**src/rtl/ram_arb_pkg.sv**
```systemverilog
// Shared types for the data-RAM port arbiter: requester identity and the
// request bundle that is steered onto the RAM port.
package ram_arb_pkg;

    localparam int DATA_W = 32;

    typedef enum logic {OWN_CPU, OWN_DBG} owner_t;

    typedef struct packed {
        logic              we;
        logic [DATA_W-1:0] addr;
        logic [DATA_W-1:0] wr_data;
        logic [3:0]        byte_en;
    } ram_req_t;

endpackage

```
**src/rtl/ram_arb_rr_pick2.sv**
```systemverilog
// Combinational two-way picker: round-robin with a burst cap, plus a lock that
// keeps the port with the debug loader once it owns it.
module rr_pick2
    import ram_arb_pkg::*;
#(
    parameter int MAX_BURST = 8,
    parameter int CNT_W     = 4
) (
    input  logic             c,
    input  logic             d,
    input  owner_t           last_owner,
    input  logic [CNT_W-1:0] burst_cnt,
    input  logic             lock,
    output logic             vld,
    output owner_t           winner
);

    always_comb begin
        // NOTE: every output gets a default before the branches so no path
        // leaves it unassigned, which would otherwise infer a latch.
        vld    = c | d;
        winner = OWN_DBG;
        if (c && d) begin
            if (last_owner == OWN_DBG && lock)
                winner = OWN_DBG;
            else if (burst_cnt < CNT_W'(MAX_BURST))
                winner = last_owner;
            else
                winner = (last_owner == OWN_CPU) ? OWN_DBG : OWN_CPU;
        end else if (c) begin
            winner = OWN_CPU;
        end
    end

endmodule

```
**src/rtl/ram_arb.sv**
```systemverilog
// Arbitrates the CPU load/store port and the UART debug loader onto one
// synchronous RAM port; read data returns one cycle after the grant.
module ram_arb
    import ram_arb_pkg::*;
#(
    parameter int XLEN      = 32,
    parameter int MAX_BURST = 8
) (
    input  logic            clk_i,
    input  logic            rst_n_i,
    input  logic            cpu_rst_n_i,
    input  logic            dbg_lock_i,
    input  logic            cpu_req_i,
    input  logic            dbg_req_i,
    input  logic            cpu_we_i,
    input  logic            dbg_we_i,
    input  logic [XLEN-1:0] cpu_addr_i,
    input  logic [XLEN-1:0] dbg_addr_i,
    input  logic [XLEN-1:0] cpu_wr_data_i,
    input  logic [XLEN-1:0] dbg_wr_data_i,
    input  logic [3:0]      cpu_byte_en_i,
    input  logic [3:0]      dbg_byte_en_i,
    output logic            cpu_gnt_o,
    output logic            dbg_gnt_o,
    output logic            cpu_rd_vld_o,
    output logic            dbg_rd_vld_o,
    output logic [XLEN-1:0] cpu_rd_data_o,
    output logic [XLEN-1:0] dbg_rd_data_o,
    output logic [XLEN-1:0] ram_rd_addr_o,
    output logic [XLEN-1:0] ram_wr_addr_o,
    output logic [XLEN-1:0] ram_wr_data_o,
    output logic [3:0]      ram_wr_byte_en_o,
    input  logic [XLEN-1:0] ram_rd_data_i
);

    localparam int CNT_W = $clog2(MAX_BURST + 1);

    logic             arb_en;
    owner_t           last_owner;
    logic [CNT_W-1:0] burst_cnt;
    logic [1:0]       rd_pend;

    logic     pick_vld;
    logic     gnt;
    owner_t   winner;
    ram_req_t cpu_r;
    ram_req_t dbg_r;
    ram_req_t win_r;

    rr_pick2 #(
        .MAX_BURST (MAX_BURST),
        .CNT_W     (CNT_W)
    ) u_pick (
        .c          (cpu_req_i & cpu_rst_n_i),
        .d          (dbg_req_i),
        .last_owner (last_owner),
        .burst_cnt  (burst_cnt),
        .lock       (dbg_lock_i),
        .vld        (pick_vld),
        .winner     (winner)
    );

    assign gnt       = arb_en & pick_vld;
    assign cpu_gnt_o = gnt & (winner == OWN_CPU);
    assign dbg_gnt_o = gnt & (winner == OWN_DBG);

    always_comb begin
        cpu_r.we      = cpu_we_i;
        cpu_r.addr    = DATA_W'(cpu_addr_i);
        cpu_r.wr_data = DATA_W'(cpu_wr_data_i);
        cpu_r.byte_en = cpu_byte_en_i;
        dbg_r.we      = dbg_we_i;
        dbg_r.addr    = DATA_W'(dbg_addr_i);
        dbg_r.wr_data = DATA_W'(dbg_wr_data_i);
        dbg_r.byte_en = dbg_byte_en_i;
        // Idle cycles leave the debug fields on the port.
        win_r         = cpu_gnt_o ? cpu_r : dbg_r;
    end

    assign ram_rd_addr_o    = XLEN'(win_r.addr);
    assign ram_wr_addr_o    = XLEN'(win_r.addr);
    assign ram_wr_data_o    = XLEN'(win_r.wr_data);
    assign ram_wr_byte_en_o = (gnt && win_r.we) ? win_r.byte_en : 4'h0;

    assign cpu_rd_vld_o  = rd_pend[0];
    assign dbg_rd_vld_o  = rd_pend[1];
    assign cpu_rd_data_o = ram_rd_data_i;
    assign dbg_rd_data_o = ram_rd_data_i;

    always_ff @(posedge clk_i or negedge rst_n_i) begin
        // NOTE: state is updated with non-blocking assignments so every flop
        // samples pre-edge values regardless of statement order.
        if (!rst_n_i) begin
            arb_en     <= 1'b0;
            last_owner <= OWN_CPU;
            burst_cnt  <= '0;
            rd_pend    <= '0;
        end else begin
            arb_en  <= 1'b1;
            rd_pend <= {dbg_gnt_o & ~dbg_we_i, cpu_gnt_o & ~cpu_we_i};
            if (gnt) begin
                if (winner == last_owner) begin
                    if (burst_cnt != CNT_W'(MAX_BURST))
                        burst_cnt <= burst_cnt + CNT_W'(1);
                end else begin
                    last_owner <= winner;
                    burst_cnt  <= CNT_W'(1);
                end
            end
        end
    end

endmodule

```
**config.mk**
```make
export PLATFORM = ihp-sg13g2
export DESIGN_NAME = ram_arb
export DESIGN_NICKNAME = d
export VERILOG_FILES = /design/src/rtl/ram_arb_pkg.sv /design/src/rtl/ram_arb_rr_pick2.sv /design/src/rtl/ram_arb.sv
export SDC_FILE = /design/constraint.sdc
export NUM_CORES = 1
export LEC_CHECK = 0
export ABC_AREA = 1
export BUFFER_PORTS_ARGS = -buffer_cell sg13g2_buf_1
export CORE_UTILIZATION = 30
export DETAILED_ROUTE_END_ITERATION = 7
export PLACE_DENSITY = 0.95
export SYNTH_ARGS = -nofsm -noshare
export SYNTH_HDL_FRONTEND = slang
export SYNTH_SLANG_ARGS = --single-unit
```
**constraint.sdc**
```tcl
create_clock -name clk_i -period 1.3 [get_ports clk_i]
set_clock_uncertainty 0.05 [all_clocks]
set_input_delay 0.26 -clock clk_i [delete_from_list [all_inputs] [get_ports clk_i]]
set_output_delay 0.26 -clock clk_i [all_outputs]
set_load 0.02 [all_outputs]
```
## Yosys cells after proc, flatten, opt, wreduce, memory -nomap -nowiden

Index checks and enable logic that the tools add are counted.

- Add/subtract/negate cells: 1
- $lt $le $gt $ge: 1
- Eq/ne operators: 3
- Muxes and demuxes: 9
- Bitwise gates (word level): 11
- Reductions and logical operators: 5

Operators with widths:

| kind | count |
|---|---|
| $mux W69 | 1 |
| $mux W4 | 3 |
| $and A1 B1 Y1 | 6 |
| $mux W1 | 5 |
| $add A4 B1 Y4 const B | 1 |
| $lt A4 B4 Y1 const B | 1 |
| $ne A4 B4 Y1 const B | 1 |
| $not A1 Y1 | 4 |
| $reduce_and A2 Y1 | 2 |
| $logic_and A1 B1 Y1 | 3 |
| $ne A2 B1 Y1 const B | 1 |
| $eq A1 B1 Y1 | 1 |
| $or A1 B1 Y1 | 1 |

- Register bits after elaboration: 8
- Output and inout port bits: 168
- Logic and storage cells: 34

## Longest topological paths before layout

Gate-level depths: netlist (run 1).

- Depth in word-level cells: 9
- Mapped depth: 10

## Modules after synthesis

Synthesis (run 1) repeated with hierarchy kept, for this count alone.

- Cell total of the unflattened synthesis: 240
- Area, all modules: 3071.7 um^2

By module, submodules not included:

| module | instances | cells an instance | area each (um^2) | seq. area each (um^2) |
|---|---|---|---|---|
| ram_arb | 1 | 232 | 3010.1 | 391.9 |
| rr_pick2 | 1 | 8 | 61.7 | 0.0 |

## Least setup slack after synthesis (run 1)

OpenSTA, ideal clock, no wires.

- Kind: input to output
- From: input port dbg_lock_i
- To: output port ram_wr_addr_o[0]
- Arrival time: 1.093 ns
- Data required time: 0.990 ns
- Setup slack: -0.103 ns
- Cell stages on the path: 10
- Path through: inv_1 > nand3_1 > nand2_1 > nand2_2 > inv_2 > nand2_2 > buf_8 > buf_8 > mux2_1 > buf_1

- Word-level cells in the longest chain between the ends: 6

RTL lines:

| what | line | source |
|---|---|---|
| start: declaration | ram_arb.sv:12 | `input logic dbg_lock_i,` |
| $logic_and A1 B1 Y1 | ram_arb_rr_pick2.sv:24 | `if (last_owner == OWN_DBG && lock)` |
| $mux W1 | ram_arb_rr_pick2.sv:24 |  |
| $mux W1 | ram_arb_rr_pick2.sv:23 | `if (c && d) begin` |
| $not A1 Y1 | ram_arb.sv:64 | `assign cpu_gnt_o = gnt & (winner == OWN_CPU);` |
| $and A1 B1 Y1 | ram_arb.sv:64 |  |
| $mux W69 | ram_arb.sv:77 | `win_r = cpu_gnt_o ? cpu_r : dbg_r;` |
| end: declaration | ram_arb.sv:30 | `output logic [XLEN-1:0] ram_wr_addr_o,` |

No other way between the ends.

## Final worst setup path (run 1)

- From: register burst_cnt[3]
- To: output port ram_wr_data_o[5]

- Word-level cells in the longest chain between the ends: 7

RTL lines:

| what | line | source |
|---|---|---|
| start: declaration | ram_arb.sv:40 | `logic [CNT_W-1:0] burst_cnt;` |
| start signal: assignment | ram_arb.sv:104 | `burst_cnt <= burst_cnt + CNT_W'(1);` |
| $lt A4 B4 Y1 | ram_arb_rr_pick2.sv:26 | `else if (burst_cnt < CNT_W'(MAX_BURST))` |
| $mux W1 | ram_arb_rr_pick2.sv:26 |  |
| $mux W1 | ram_arb_rr_pick2.sv:24 |  |
| $mux W1 | ram_arb_rr_pick2.sv:23 |  |
| $not A1 Y1 | ram_arb.sv:64 |  |
| $and A1 B1 Y1 | ram_arb.sv:64 |  |
| $mux W69 | ram_arb.sv:77 |  |
| end: declaration | ram_arb.sv:31 | `output logic [XLEN-1:0] ram_wr_data_o,` |

No other way between the ends.

==> metrics.md, run 1 <==
| Metric | Value |
|---|---|
| Syn_nets | 416 |
| Pwr Total | 1.55 mW |
| Startpoint types | flop |
| Final min period | 1540 ps |
| All-Layer GR Usage | 11.0% |
| Arr. time, crit path | 1230 ps |
| Hold Buf Count CTS | 0 |
| Reg2reg start | burst_cnt[3] |
| RSZ-0062 raised after global routing | true |
| Initial DRC Count | 198 |
| Syn avg cell area | 12.3 sq um |
| Vias in the first global route | 2,378 |
| Hold WC Path Type | in -> reg |
| Worst Setup SP | burst_cnt[3] |
| Mapped Area | 0.00294 sq mm |
| Largest net degree at the start of global routing | 9 |
| Final core occ | 66.4% |
| Share of layout cells above drive strength 1 | 41.2% |
| Crit share post-route | 119% |
| MaxCap Viol Count | 0 |
| Critical Path Fanout Max | 7 |
| Setup-failing EPs final | 106 |
| # Taps | 0 |
| Starting Density | 31.7% |
| Final nets | 608 |
| Count of final hold-check violations | 0 |
| H-Tree Depth | 1 |
| Clock Sinks | 8 |
| Initial antenna violation count | 0 |
| RR Endpoint | rd_pend[0] |
| Routed vias | 2,430 |
| Post-DP Area | 0.00423 sq mm |
| Mapped Cells | 240 |
| Fmax | 648 MHz |
| Die Span X | 134 um |
| Clk buf depth | 2 |
| Failing checks | negative setup slack |
| I/O Buffers | 247 |
| Die footprint | 0.0180 sq mm |
| Total power divided by cell area | 252 mW/mm^2 |
| Clock-pin slew on the worst setup and hold paths | 40 ps |
| Least-Margin Pin Slew | 244 ps |
| Clock root cell | buf_4 |
| Post-Place Setup Slack | -232 ps |
| Vias per cell | 5.65 |
| #FFs+latches synth | 8 |
| Inserted Diodes | 0 |
| Peak VDD IR | 6.40 mV |
| Internal reg-to-reg setup slack | -140 ps |
| CTS Buf Count | 3 |
| Total wire length | 17,000 um |
| DRC viols | 0 |
| Layout area overhead | 110% |
| Max-fanout violation count | 0 |
| Final worst slack | -244 ps |
| RePlAce Congestion | 0.638 |
| Register area share after synthesis | 13.3% |
| Outcome | finished, violations left |
| Grt total ovfl | 0 |
| Die height | 134 um |
| Detail Route Antenna Nets | 0 |
| I/O pin cnt | 344 |
| Core footprint | 0.00930 sq mm |
| Crit path kind | reg -> out |
| Setup crit end kind | output port |
| CP required | 990 ps |
| Pre-antenna DRT Iters | 4 |
| Worst Setup EP | ram_wr_data_o[5] |
| Hold Crit Depth | 2 |
| FP Rows | 25 |
| Relative slew slack | 90.3% |
| Wire length per cell | 39.5 um |
| Final Max Tran Viols | 0 |
| P_leak | 288 nW |
| First-pass GRT wire length | 20,900 um |
| Final instance area | 0.00617 sq mm |
| Synth Warn # | 1 |
| Synth unique cells | 19 |
| Post-DP HPWL | 11,600 um |
| Worst-Skew Late Latency | 160 ps |
| R2R depth | 15 |
| CTS tree | done |
## placed cells by master, fill, tap and decap left out, drive strengths merged, types with 2 or more instances in the layout
| master | Yosys | final |
|---|---|---|
| buf | 104 | 294 |
| mux2 | 64 | 64 |
| nand2 | 18 | 18 |
| inv | 10 | 10 |
| nor2 | 10 | 10 |
| dfrbpq | 8 | 8 |
| nand3 | 7 | 7 |
| nor2b | 5 | 5 |
| a21oi | 4 | 4 |
| o21ai | 3 | 3 |
| nand4 | 3 | 3 |
| xnor2 | 2 | 2 |
## worst min path at each step
stage | slack [ps] | start | end
after floorplan | 230 | burst_cnt[1] | burst_cnt[1]
after global placement | 240 | burst_cnt[1] | burst_cnt[1]
after detailed placement | 260 | burst_cnt[1] | burst_cnt[1]
after CTS | 180 | dbg_we_i | rd_pend[1]
after global routing | 180 | dbg_we_i | rd_pend[1]
final | 180 | dbg_we_i | rd_pend[1]
## flip-flops by register name, summed over array words and instances, names as in the netlist
signal / count
rd_pend: 2
burst_cnt: 4
arb_en: 1
last_owner: 1
## report_power, final
part           internal (mW)  switching [mW]  total, mW
clock                 0.0843          0.0556      0.140
combinational          0.599           0.430       1.03
sequential             0.370          0.0154      0.385
total                   1.05           0.501       1.55
## stage by stage
step           std cells  hold WS (ps)  setup TNS (ps)
2_1_floorplan        240           226           -1000
3_3_place_gp         408           241          -11550
5_1_grt              430           178          -30000
6_report             430           183          -22790
4_1_cts              431           175          -16760
3_5_place_dp         408           261          -16360
## cell usage after synthesis
library cell	n	area (sq um)
or2_1	1	9.07
nand4_1	3	32.7
nand2_2	2	21.8
buf_8	7	165
xnor2_1	2	29.0
dfrbpq_1	8	392
nand2_1	16	116
mux2_1	64	1160
nor2_2	1	10.9
nor2_1	9	65.3
inv_1	9	49.0
nand3_1	7	63.5
nor2b_1	5	45.4
o21ai_1	3	27.2
inv_2	1	7.26
tiehi	1	7.26
buf_1	96	697
buf_2	1	9.07
a21oi_1	4	36.3
## area by class of cell
class,instances,area [sq um]
multi-input cells,117,1730
fillers,399,3130
tie cells,1,7.26
flip-flops and latches,8,396
repair buffers,291,3930
clock buffers,3,43.5
inverters,10,63.5
## critical path, cell delays in order, from the launching register on
cell,delay [ps]
dfrbpq_2,200
nand3_1,110
nand2_2,70
nand2_2,60
inv_2,40
nand2_2,80
buf_8,140
buf_16,90
mux2_1,160
buf_2,120
## logic make-up (layout without fill, tap and decap cells)
group,count (synthesis),count (layout),synth area share (%)
buffers and inverters,114,304,31.5
muxes,64,64,39.4
and+or+nand+nor,44,44,12.4
DFF,8,8,13.3
AOI/OAI and AO/OA,7,7,2.16
xor gates and xnor gates,2,2,0.986
other,1,1,0.246
## timing repair
action,in CTS,in global routing
gates resized for setup,194,40
pin swaps,7,7
hold endpoints to repair,0,0
setup buffers,20,5
setup endpoints to repair,101,107
gates cloned,0,0
## per-layer routing
layer   up-vias  GRT usage [%]  wire length, um
Metal1     1084              -                -
Metal2     1198           24.0             7240
Metal3      144           20.0             8710
Metal4        4          0.157             1010
Metal5        -              0               33
Note: power is estimated with default switching activity, not from simulation.
==> run 2, diff against run 1 <==
--- a/config.mk
+++ b/config.mk
@@ -5,11 +5,11 @@
 export SDC_FILE = /design/constraint.sdc
 export NUM_CORES = 1
 export LEC_CHECK = 0
-export ABC_AREA = 1
 export BUFFER_PORTS_ARGS = -buffer_cell sg13g2_buf_1
 export CORE_UTILIZATION = 30
 export DETAILED_ROUTE_END_ITERATION = 7
-export PLACE_DENSITY = 0.95
+export PLACE_DENSITY = 0.94
+export SKIP_CTS_REPAIR_TIMING = 1
 export SYNTH_ARGS = -nofsm -noshare
 export SYNTH_HDL_FRONTEND = slang
 export SYNTH_SLANG_ARGS = --single-unit
==> run 2 against run 1 <==
Design area down 7.1%. The run still ends with negative setup slack unresolved. Register-to-register slack better by 380 ps. Via count down 6.5%. Worst setup slack worse by 46 ps. Non-clock buffer count down 6. Clock-buffer cell count unchanged. First-iteration DRC count down 13%. Sequential cell count unchanged. Global-route usage down 2.3 points. Worst hold slack better by 18 ps. Critical path type is now in -> out. Area after synthesis up 1.4%. Largest power group unchanged.
==> metrics.md, run 2 <==
| Metric | Value |
|---|---|
| Mapped Cells | 239 (was 240) |
| RR Endpoint | burst_cnt[0] (was rd_pend[0]) |
| Share of layout cells above drive strength 1 | 37.6% (was 41.2%) |
| Count of final hold-check violations | 0 (unchanged) |
| Final Max Tran Viols | 0 (unchanged) |
| Detail Route Antenna Nets | 0 (unchanged) |
| First-pass GRT wire length | 17,500 um (was 20,900 um) |
| RePlAce Congestion | 0.584 (was 0.638) |
| Setup-failing EPs final | 101 (was 106) |
| CTS Buf Count | 3 (unchanged) |
| Clock-pin slew on the worst setup and hold paths | 40 ps (about the same) |
| Hold Crit Depth | 2 (unchanged) |
| Final core occ | 58.8% (was 66.4%) |
| Initial antenna violation count | 0 (unchanged) |
| Internal reg-to-reg setup slack | 240 ps (was -140 ps) |
| Final instance area | 0.00574 sq mm (was 0.00617 sq mm) |
| Hold_ws | 200 ps (was 183 ps) |
| Vias per cell | 5.37 (was 5.65) |
| Pre-antenna DRT Iters | 4 (unchanged) |
| Max reg flops | 4 (unchanged) |
| Reg2reg start | burst_cnt[3] (unchanged) |
| Peak VDD IR | 4.45 mV (was 6.40 mV) |
| Critical Path Most Common Cell | buf_1 (was nand2_2) |
| RSZ-0062 raised after global routing | true (unchanged) |
| Arr. time, crit path | 1280 ps (was 1230 ps) |
| All-Layer GR Usage | 8.70% (was 11.0%) |
| Worst Setup SP | cpu_rst_n_i (was burst_cnt[3]) |
| Final min period | 1590 ps (was 1540 ps) |
| I/O Buffers | 247 (unchanged) |
| Worst-Skew Late Latency | 170 ps (was 160 ps) |
| R2R depth | 6 (was 15) |
| Layout area overhead | 92.1% (was 110%) |
| Vias in the first global route | 2,206 (was 2,378) |
| Starting Density | 30.6% (was 31.7%) |
| Slowest cell on crit path | mux2_1 (was dfrbpq_2) |
| Startpoint types | input pin (was flop) |
| Clock root cell | buf_4 (unchanged) |
| Synth unique cells | 24 (was 19) |
| I/O pin cnt | 344 (unchanged) |
| Largest net degree at the start of global routing | 9 (unchanged) |
| CP cell instances | buf_1, a21oi_2, nand2b_2, nor3_2, buf_2, buf_8, buf_1, mux2_1, buf_4 (was nand3_1, nand2_2, nand2_2, inv_2, nand2_2, buf_8, buf_16, mux2_1, buf_2) |
| MaxCap Viol Count | 0 (unchanged) |
| Register Area | 396 sq um (unchanged) |
| Final nets | 601 (was 608) |
| Fmax | 629 MHz (was 648 MHz) |
| Outcome | finished, violations left (unchanged) |
| Inserted Diodes | 0 (unchanged) |
| P_leak | 327 nW (was 288 nW) |
| CTS tree | done (unchanged) |
| Multi-input gate area | 0.00183 sq mm (was 0.00173 sq mm) |
| Commonest cells after routing, fill and taps aside | 171 x buf_1, 64 x buf_8, 39 x buf_2 (was 171 x buf_1, 88 x buf_8, 32 x mux2_2, 32 x mux2_1, 23 x buf_2) |
| Mapped Area | 0.00299 sq mm (was 0.00294 sq mm) |
| Routed vias | 2,272 (was 2,430) |
| WP depth | 9 (unchanged) |
| Crit path kind | in -> out (was reg -> out) |
| #FFs+latches synth | 8 (unchanged) |
| Yosys top cell by area | mux2_1 (unchanged) |
| Worst path top cell family by delay | buffers and inverters (unchanged) |
| Clk buf depth | 2 (unchanged) |
| Die Span X | 135 um (was 134 um) |
| Most common cell in the netlist | buf_1 (unchanged) |
| DRC viols | 0 (unchanged) |
| Hold WC Path Type | in -> reg (unchanged) |
| Max-fanout violation count | 0 (unchanged) |
| Most used DFF post-synth | dfrbpq_1 (unchanged) |
| Worst Setup EP | ram_wr_data_o[22] (was ram_wr_data_o[5]) |
| Most common cell after layout, fill and taps aside | buf_1 (unchanged) |
| FP Rows | 26 (was 25) |
| CP max stage delay | 170 ps (was 200 ps) |
| Failing checks | negative setup slack (unchanged) |
| Post-DP HPWL | 11,600 um (about the same) |
| Final worst slack | -291 ps (was -244 ps) |
| CP required | 990 ps (about the same) |
| Synth cell count leaders | 96 x buf_1, 66 x mux2_1, 9 x nand3_1, 8 x dfrbpq_1, 7 x o21ai_1 (was 96 x buf_1, 64 x mux2_1, 16 x nand2_1, 9 x inv_1, 9 x nor2_1) |
| Syn avg cell area | 12.5 sq um (was 12.3 sq um) |
| Pwr Total | 1.59 mW (was 1.55 mW) |
| Synth Warn # | 1 (unchanged) |
| Total negative slack | -24,380 ps (was -22,790 ps) |
| Area contributors post-synth | mux2_1 40%, buf_1 23%, dfrbpq_1 13% (was mux2_1 39%, buf_1 24%, dfrbpq_1 13%) |
| # Taps | 0 (unchanged) |
| Least-Margin Pin Slew | 240 ps (was 244 ps) |
| Critical Path Fanout Max | 8 (was 7) |
| Post-DP Area | 0.00438 sq mm (was 0.00423 sq mm) |
| Core footprint | 0.00977 sq mm (was 0.00930 sq mm) |
| Post-synth top area share | 40.1% (was 39.4%) |
| Total wire length | 14,700 um (was 17,000 um) |
| WP buf/inv | 5 (was 4) |
| Total power divided by cell area | 278 mW/mm^2 (was 252 mW/mm^2) |
| Clock Sinks | 8 (unchanged) |
| Syn_nets | 415 (was 416) |
| Largest Register | burst_cnt (unchanged) |
| Wire length per cell | 34.8 um (was 39.5 um) |
| Die footprint | 0.0182 sq mm (was 0.0180 sq mm) |
| Die height | 135 um (was 134 um) |
| Crit share post-route | 122% (was 119%) |
| Filler cells | 497 (was 399) |
| Relative slew slack | 90.4% (was 90.3%) |
| Initial DRC Count | 173 (was 198) |
| H-Tree Depth | 1 (unchanged) |
| Setup crit end kind | output port (unchanged) |
| Grt total ovfl | 0 (unchanged) |
| Largest regs | burst_cnt: 4 flops, rd_pend: 2 flops (unchanged) |
| Register area share after synthesis | 13.1% (was 13.3%) |
## run 2: routing by layer
metal	up-vias	track usage (%)	routed length (um)	share of wire [%]
Metal3	114	11.6	5160	35
Metal5	-	0	15	0.10
Metal4	6	1.12	827	5.6
Metal2	1056	23.7	8700	59
Metal1	1096	-	-	-
## run 2: how the worst min path moves through the flow
stage                  from           end  slack, ps
2_1_floorplan  burst_cnt[2]  burst_cnt[2]        260
3_3_place_gp   burst_cnt[2]  burst_cnt[2]        290
3_5_place_dp   burst_cnt[2]  burst_cnt[2]        290
4_1_cts            dbg_we_i    rd_pend[1]        200
5_1_grt            dbg_we_i    rd_pend[1]        200
6_report           dbg_we_i    rd_pend[1]        200
## run 2: final cells by class
cell class,count,share of cell area (%)
inverter,3,0.285
timing repair buffer,285,60.1
multi-input combinational,123,31.8
clock buffer,3,0.759
sequential,8,6.89
tie,1,0.127
## run 2: cell families after synthesis
family | after synthesis | share of synthesized area (%)
buf+inv | 107 | 28.3
mux | 66 | 40.1
simple gates | 39 | 12.0
compound gates | 18 | 6.32
flops | 8 | 13.1
other cells | 1 | 0.243
## run 2: metrics by stage
step	worst slack, ps	instances
finish	-291	423
global route	-379	423
CTS	-414	415
detailed placement	-305	412
global placement	-274	412
floorplan	-205	239
## run 2: where the power goes
part | internal [mW] | total [mW] | switching [mW]
sequential | 0.410 | 0.449 | 0.0396
combinational | 0.559 | 0.996 | 0.437
clock | 0.0845 | 0.147 | 0.0623
total | 1.05 | 1.59 | 0.539
==> run 3, diff against run 2 <==
--- a/config.mk
+++ b/config.mk
@@ -6,9 +6,9 @@
 export NUM_CORES = 1
 export LEC_CHECK = 0
 export BUFFER_PORTS_ARGS = -buffer_cell sg13g2_buf_1
-export CORE_UTILIZATION = 30
+export CORE_UTILIZATION = 32
 export DETAILED_ROUTE_END_ITERATION = 7
-export PLACE_DENSITY = 0.94
+export PLACE_DENSITY = 0.95
 export SKIP_CTS_REPAIR_TIMING = 1
 export SYNTH_ARGS = -nofsm -noshare
 export SYNTH_HDL_FRONTEND = slang
==> constraint.sdc (replaced) <==
create_clock -name clk_i -period 2.07 [get_ports clk_i]
set_clock_uncertainty 0.05 [all_clocks]
set_input_delay 0.414 -clock clk_i [delete_from_list [all_inputs] [get_ports clk_i]]
set_output_delay 0.414 -clock clk_i [all_outputs]
set_load 0.005 [all_outputs]
==> run 3 against run 2 <==
The run now ends clean. Worst setup slack gained 350 ps. Non-clock buffer count shrank 25. Worst hold slack gained 120 ps. Combinational power shrank 66%. Critical path depth shrank 2. Core utilization shrank 13 points. Highest routed layer is now Metal4.
==> metrics.md, run 3 (synthesized netlist as in run 2, its figures left out) <==
| Metric | Value |
|---|---|
| Pre-antenna DRT Iters | 4 (unchanged) |
| CTS tree | done (unchanged) |
| Final Max Tran Viols | 0 (unchanged) |
| Routed vias | 2,152 (was 2,272) |
| H-Tree Depth | 1 (unchanged) |
| I/O Buffers | 247 (unchanged) |
| Filler cells | 564 (was 497) |
| Final worst slack | 58.6 ps (was -291 ps) |
| First-pass GRT wire length | 18,100 um (was 17,500 um) |
| Clock Sinks | 8 (unchanged) |
| Post-DP HPWL | 12,000 um (was 11,600 um) |
| Setup crit end kind | output port (unchanged) |
| Detail Route Antenna Nets | 0 (unchanged) |
| Die Span X | 132 um (was 135 um) |
| Initial DRC Count | 186 (was 173) |
| Largest Register | burst_cnt (unchanged) |
| DRC viols | 0 (unchanged) |
| Relative slew slack | 87.7% (was 90.4%) |
| Peak VDD IR | 1.39 mV (was 4.45 mV) |
| Startpoint types | flop (was input pin) |
| Vias in the first global route | 2,188 (was 2,206) |
| Clock-pin slew on the worst setup and hold paths | 40 ps (about the same) |
| Clock root cell | buf_4 (unchanged) |
| Wire length per cell | 32.6 um (was 34.8 um) |
| Inserted Diodes | 0 (unchanged) |
| Detail Route Metal3 WL | 6220 um (was 5160 um) |
| Final nets | 576 (was 601) |
| Max reg flops | 4 (unchanged) |
| All-Layer GR Usage | 9.62% (was 8.70%) |
| Largest regs | burst_cnt: 4 flops, rd_pend: 2 flops (unchanged) |
| Die footprint | 0.0173 sq mm (was 0.0182 sq mm) |
| Vias per cell | 5.41 (was 5.37) |
| Post-Place Setup Slack | 61.4 ps (was -305 ps) |
| Total power divided by cell area | 175 mW/mm^2 (was 278 mW/mm^2) |
| Max-fanout violation count | 0 (unchanged) |
| Hold_ws | 317 ps (was 200 ps) |
| Clk buf depth | 2 (unchanged) |
| Final min period | 2010 ps |
| CTS Buf Count | 3 (unchanged) |
| # Taps | 0 (unchanged) |
| Total wire length | 13,000 um (was 14,700 um) |
| Layout area overhead | 39.1% (was 92.1%) |
| Routed wire length on Metal4 | 361 um (was 827 um) |
| Die height | 132 um (was 135 um) |
| Grt total ovfl | 0 (unchanged) |
| Least-Margin Pin Slew | 309 ps (was 240 ps) |
| Crit path kind | reg -> out (was in -> out) |
| Arr. time, crit path | 1550 ps (was 1280 ps) |
| Outcome | finished clean (was finished, violations left) |
| I/O pin cnt | 344 (unchanged) |
| MaxCap Viol Count | 0 (unchanged) |
| RePlAce Congestion | 0.665 (was 0.584) |
| Setup-failing EPs final | 0 (was 101) |
| CP required | 1610 ps (was 990 ps) |
| Starting Density | 32.9% (was 30.6%) |
| Final core occ | 45.8% (was 58.8%) |
| Critical Path Fanout Max | 8 (unchanged) |
| Hold WC Path Type | reg -> reg (was in -> reg) |
| Most common cell after layout, fill and taps aside | buf_1 (unchanged) |
| FP Rows | 25 (was 26) |
| Share of layout cells above drive strength 1 | 4.02% (was 37.6%) |
| P_leak | 331 nW (was 327 nW) |
| Initial antenna violation count | 0 (unchanged) |
| Post-route Metal2 wirelength | 6400 um (was 8700 um) |
| Largest net degree at the start of global routing | 9 (unchanged) |
| Count of final hold-check violations | 0 (unchanged) |
| Worst-Skew Late Latency | 170 ps (about the same) |
| Core footprint | 0.00907 sq mm (was 0.00977 sq mm) |
| Crit share post-route | 97.2% |
| Fmax | 497 MHz |
| Commonest cells after routing, fill and taps aside | 251 x buf_1, 66 x mux2_1, 9 x nand3_1 (was 171 x buf_1, 64 x buf_8, 39 x buf_2) |
-- run 3: changes by cell type in the layout (fill, tap and decap cells not counted), moves of 3 or more --
cell    before  now
buf_8       64    2
mux2_2      34    0
buf_4        8    5
buf_2       39    5
buf_1      171  251
mux2_1      32   66
buf_16       6    0
-- run 3: layout make-up --
cell class              instances  area (sq um)  share of cell area, %
tie cells                       1          7.26                  0.175
inverters                       3          16.3                  0.393
repair buffers                260          1940                   46.8
flip-flops and latches          8           392                   9.43
clock buffers                   3          43.5                   1.05
multi-input cells             123          1750                   42.2
-- run 3: final timing paths --
check,from,endpoint,slack (ps),cells after the start
worst max-delay path,burst_cnt[3],ram_wr_data_o[30],60,7
worst min-delay path,burst_cnt[2],burst_cnt[2],320,2
worst max register to register,burst_cnt[3],rd_pend[0],660,6
worst min register to register,burst_cnt[2],burst_cnt[2],320,2
max in group asynchronous,rst_n_i,burst_cnt[0],1380,1
min in group asynchronous,rst_n_i,arb_en,560,1
-- run 3: power breakdown --
group          switching [mW]  internal, mW  total [mW]
Combinational           0.158         0.182       0.340
Sequential             0.0379         0.255       0.293
Clock                  0.0386        0.0531      0.0919
-- run 3: critical path, stage by stage (launching register included) --
cell and delay, ps:
dfrbpq_1 260, o21ai_1 210, a21oi_2 130, nor3_2 170
buf_8 130, buf_1 180, mux2_1 210, buf_1 90
-- run 3: per-layer routing --
metal / vias to the layer above / global-route usage, % / part of all wire (%)
Metal5: - / 0 / 0
Metal4: 0 / 0.219 / 2.8
Metal3: 92 / 15.9 / 48
Metal2: 1014 / 23.3 / 49
Metal1: 1046 / - / -
-- run 3: metrics by stage --
step	setup TNS [ps]	cells	power, mW	cell area, sq um
6_report	0	398	0.725	4150
5_1_grt	-2.46	398	0.767	4150
4_1_cts	0	398	0.720	4130
3_5_place_dp	0	395	0.627	4080
3_3_place_gp	0	395	0.608	4080
2_1_floorplan	0	239	0.496	2990
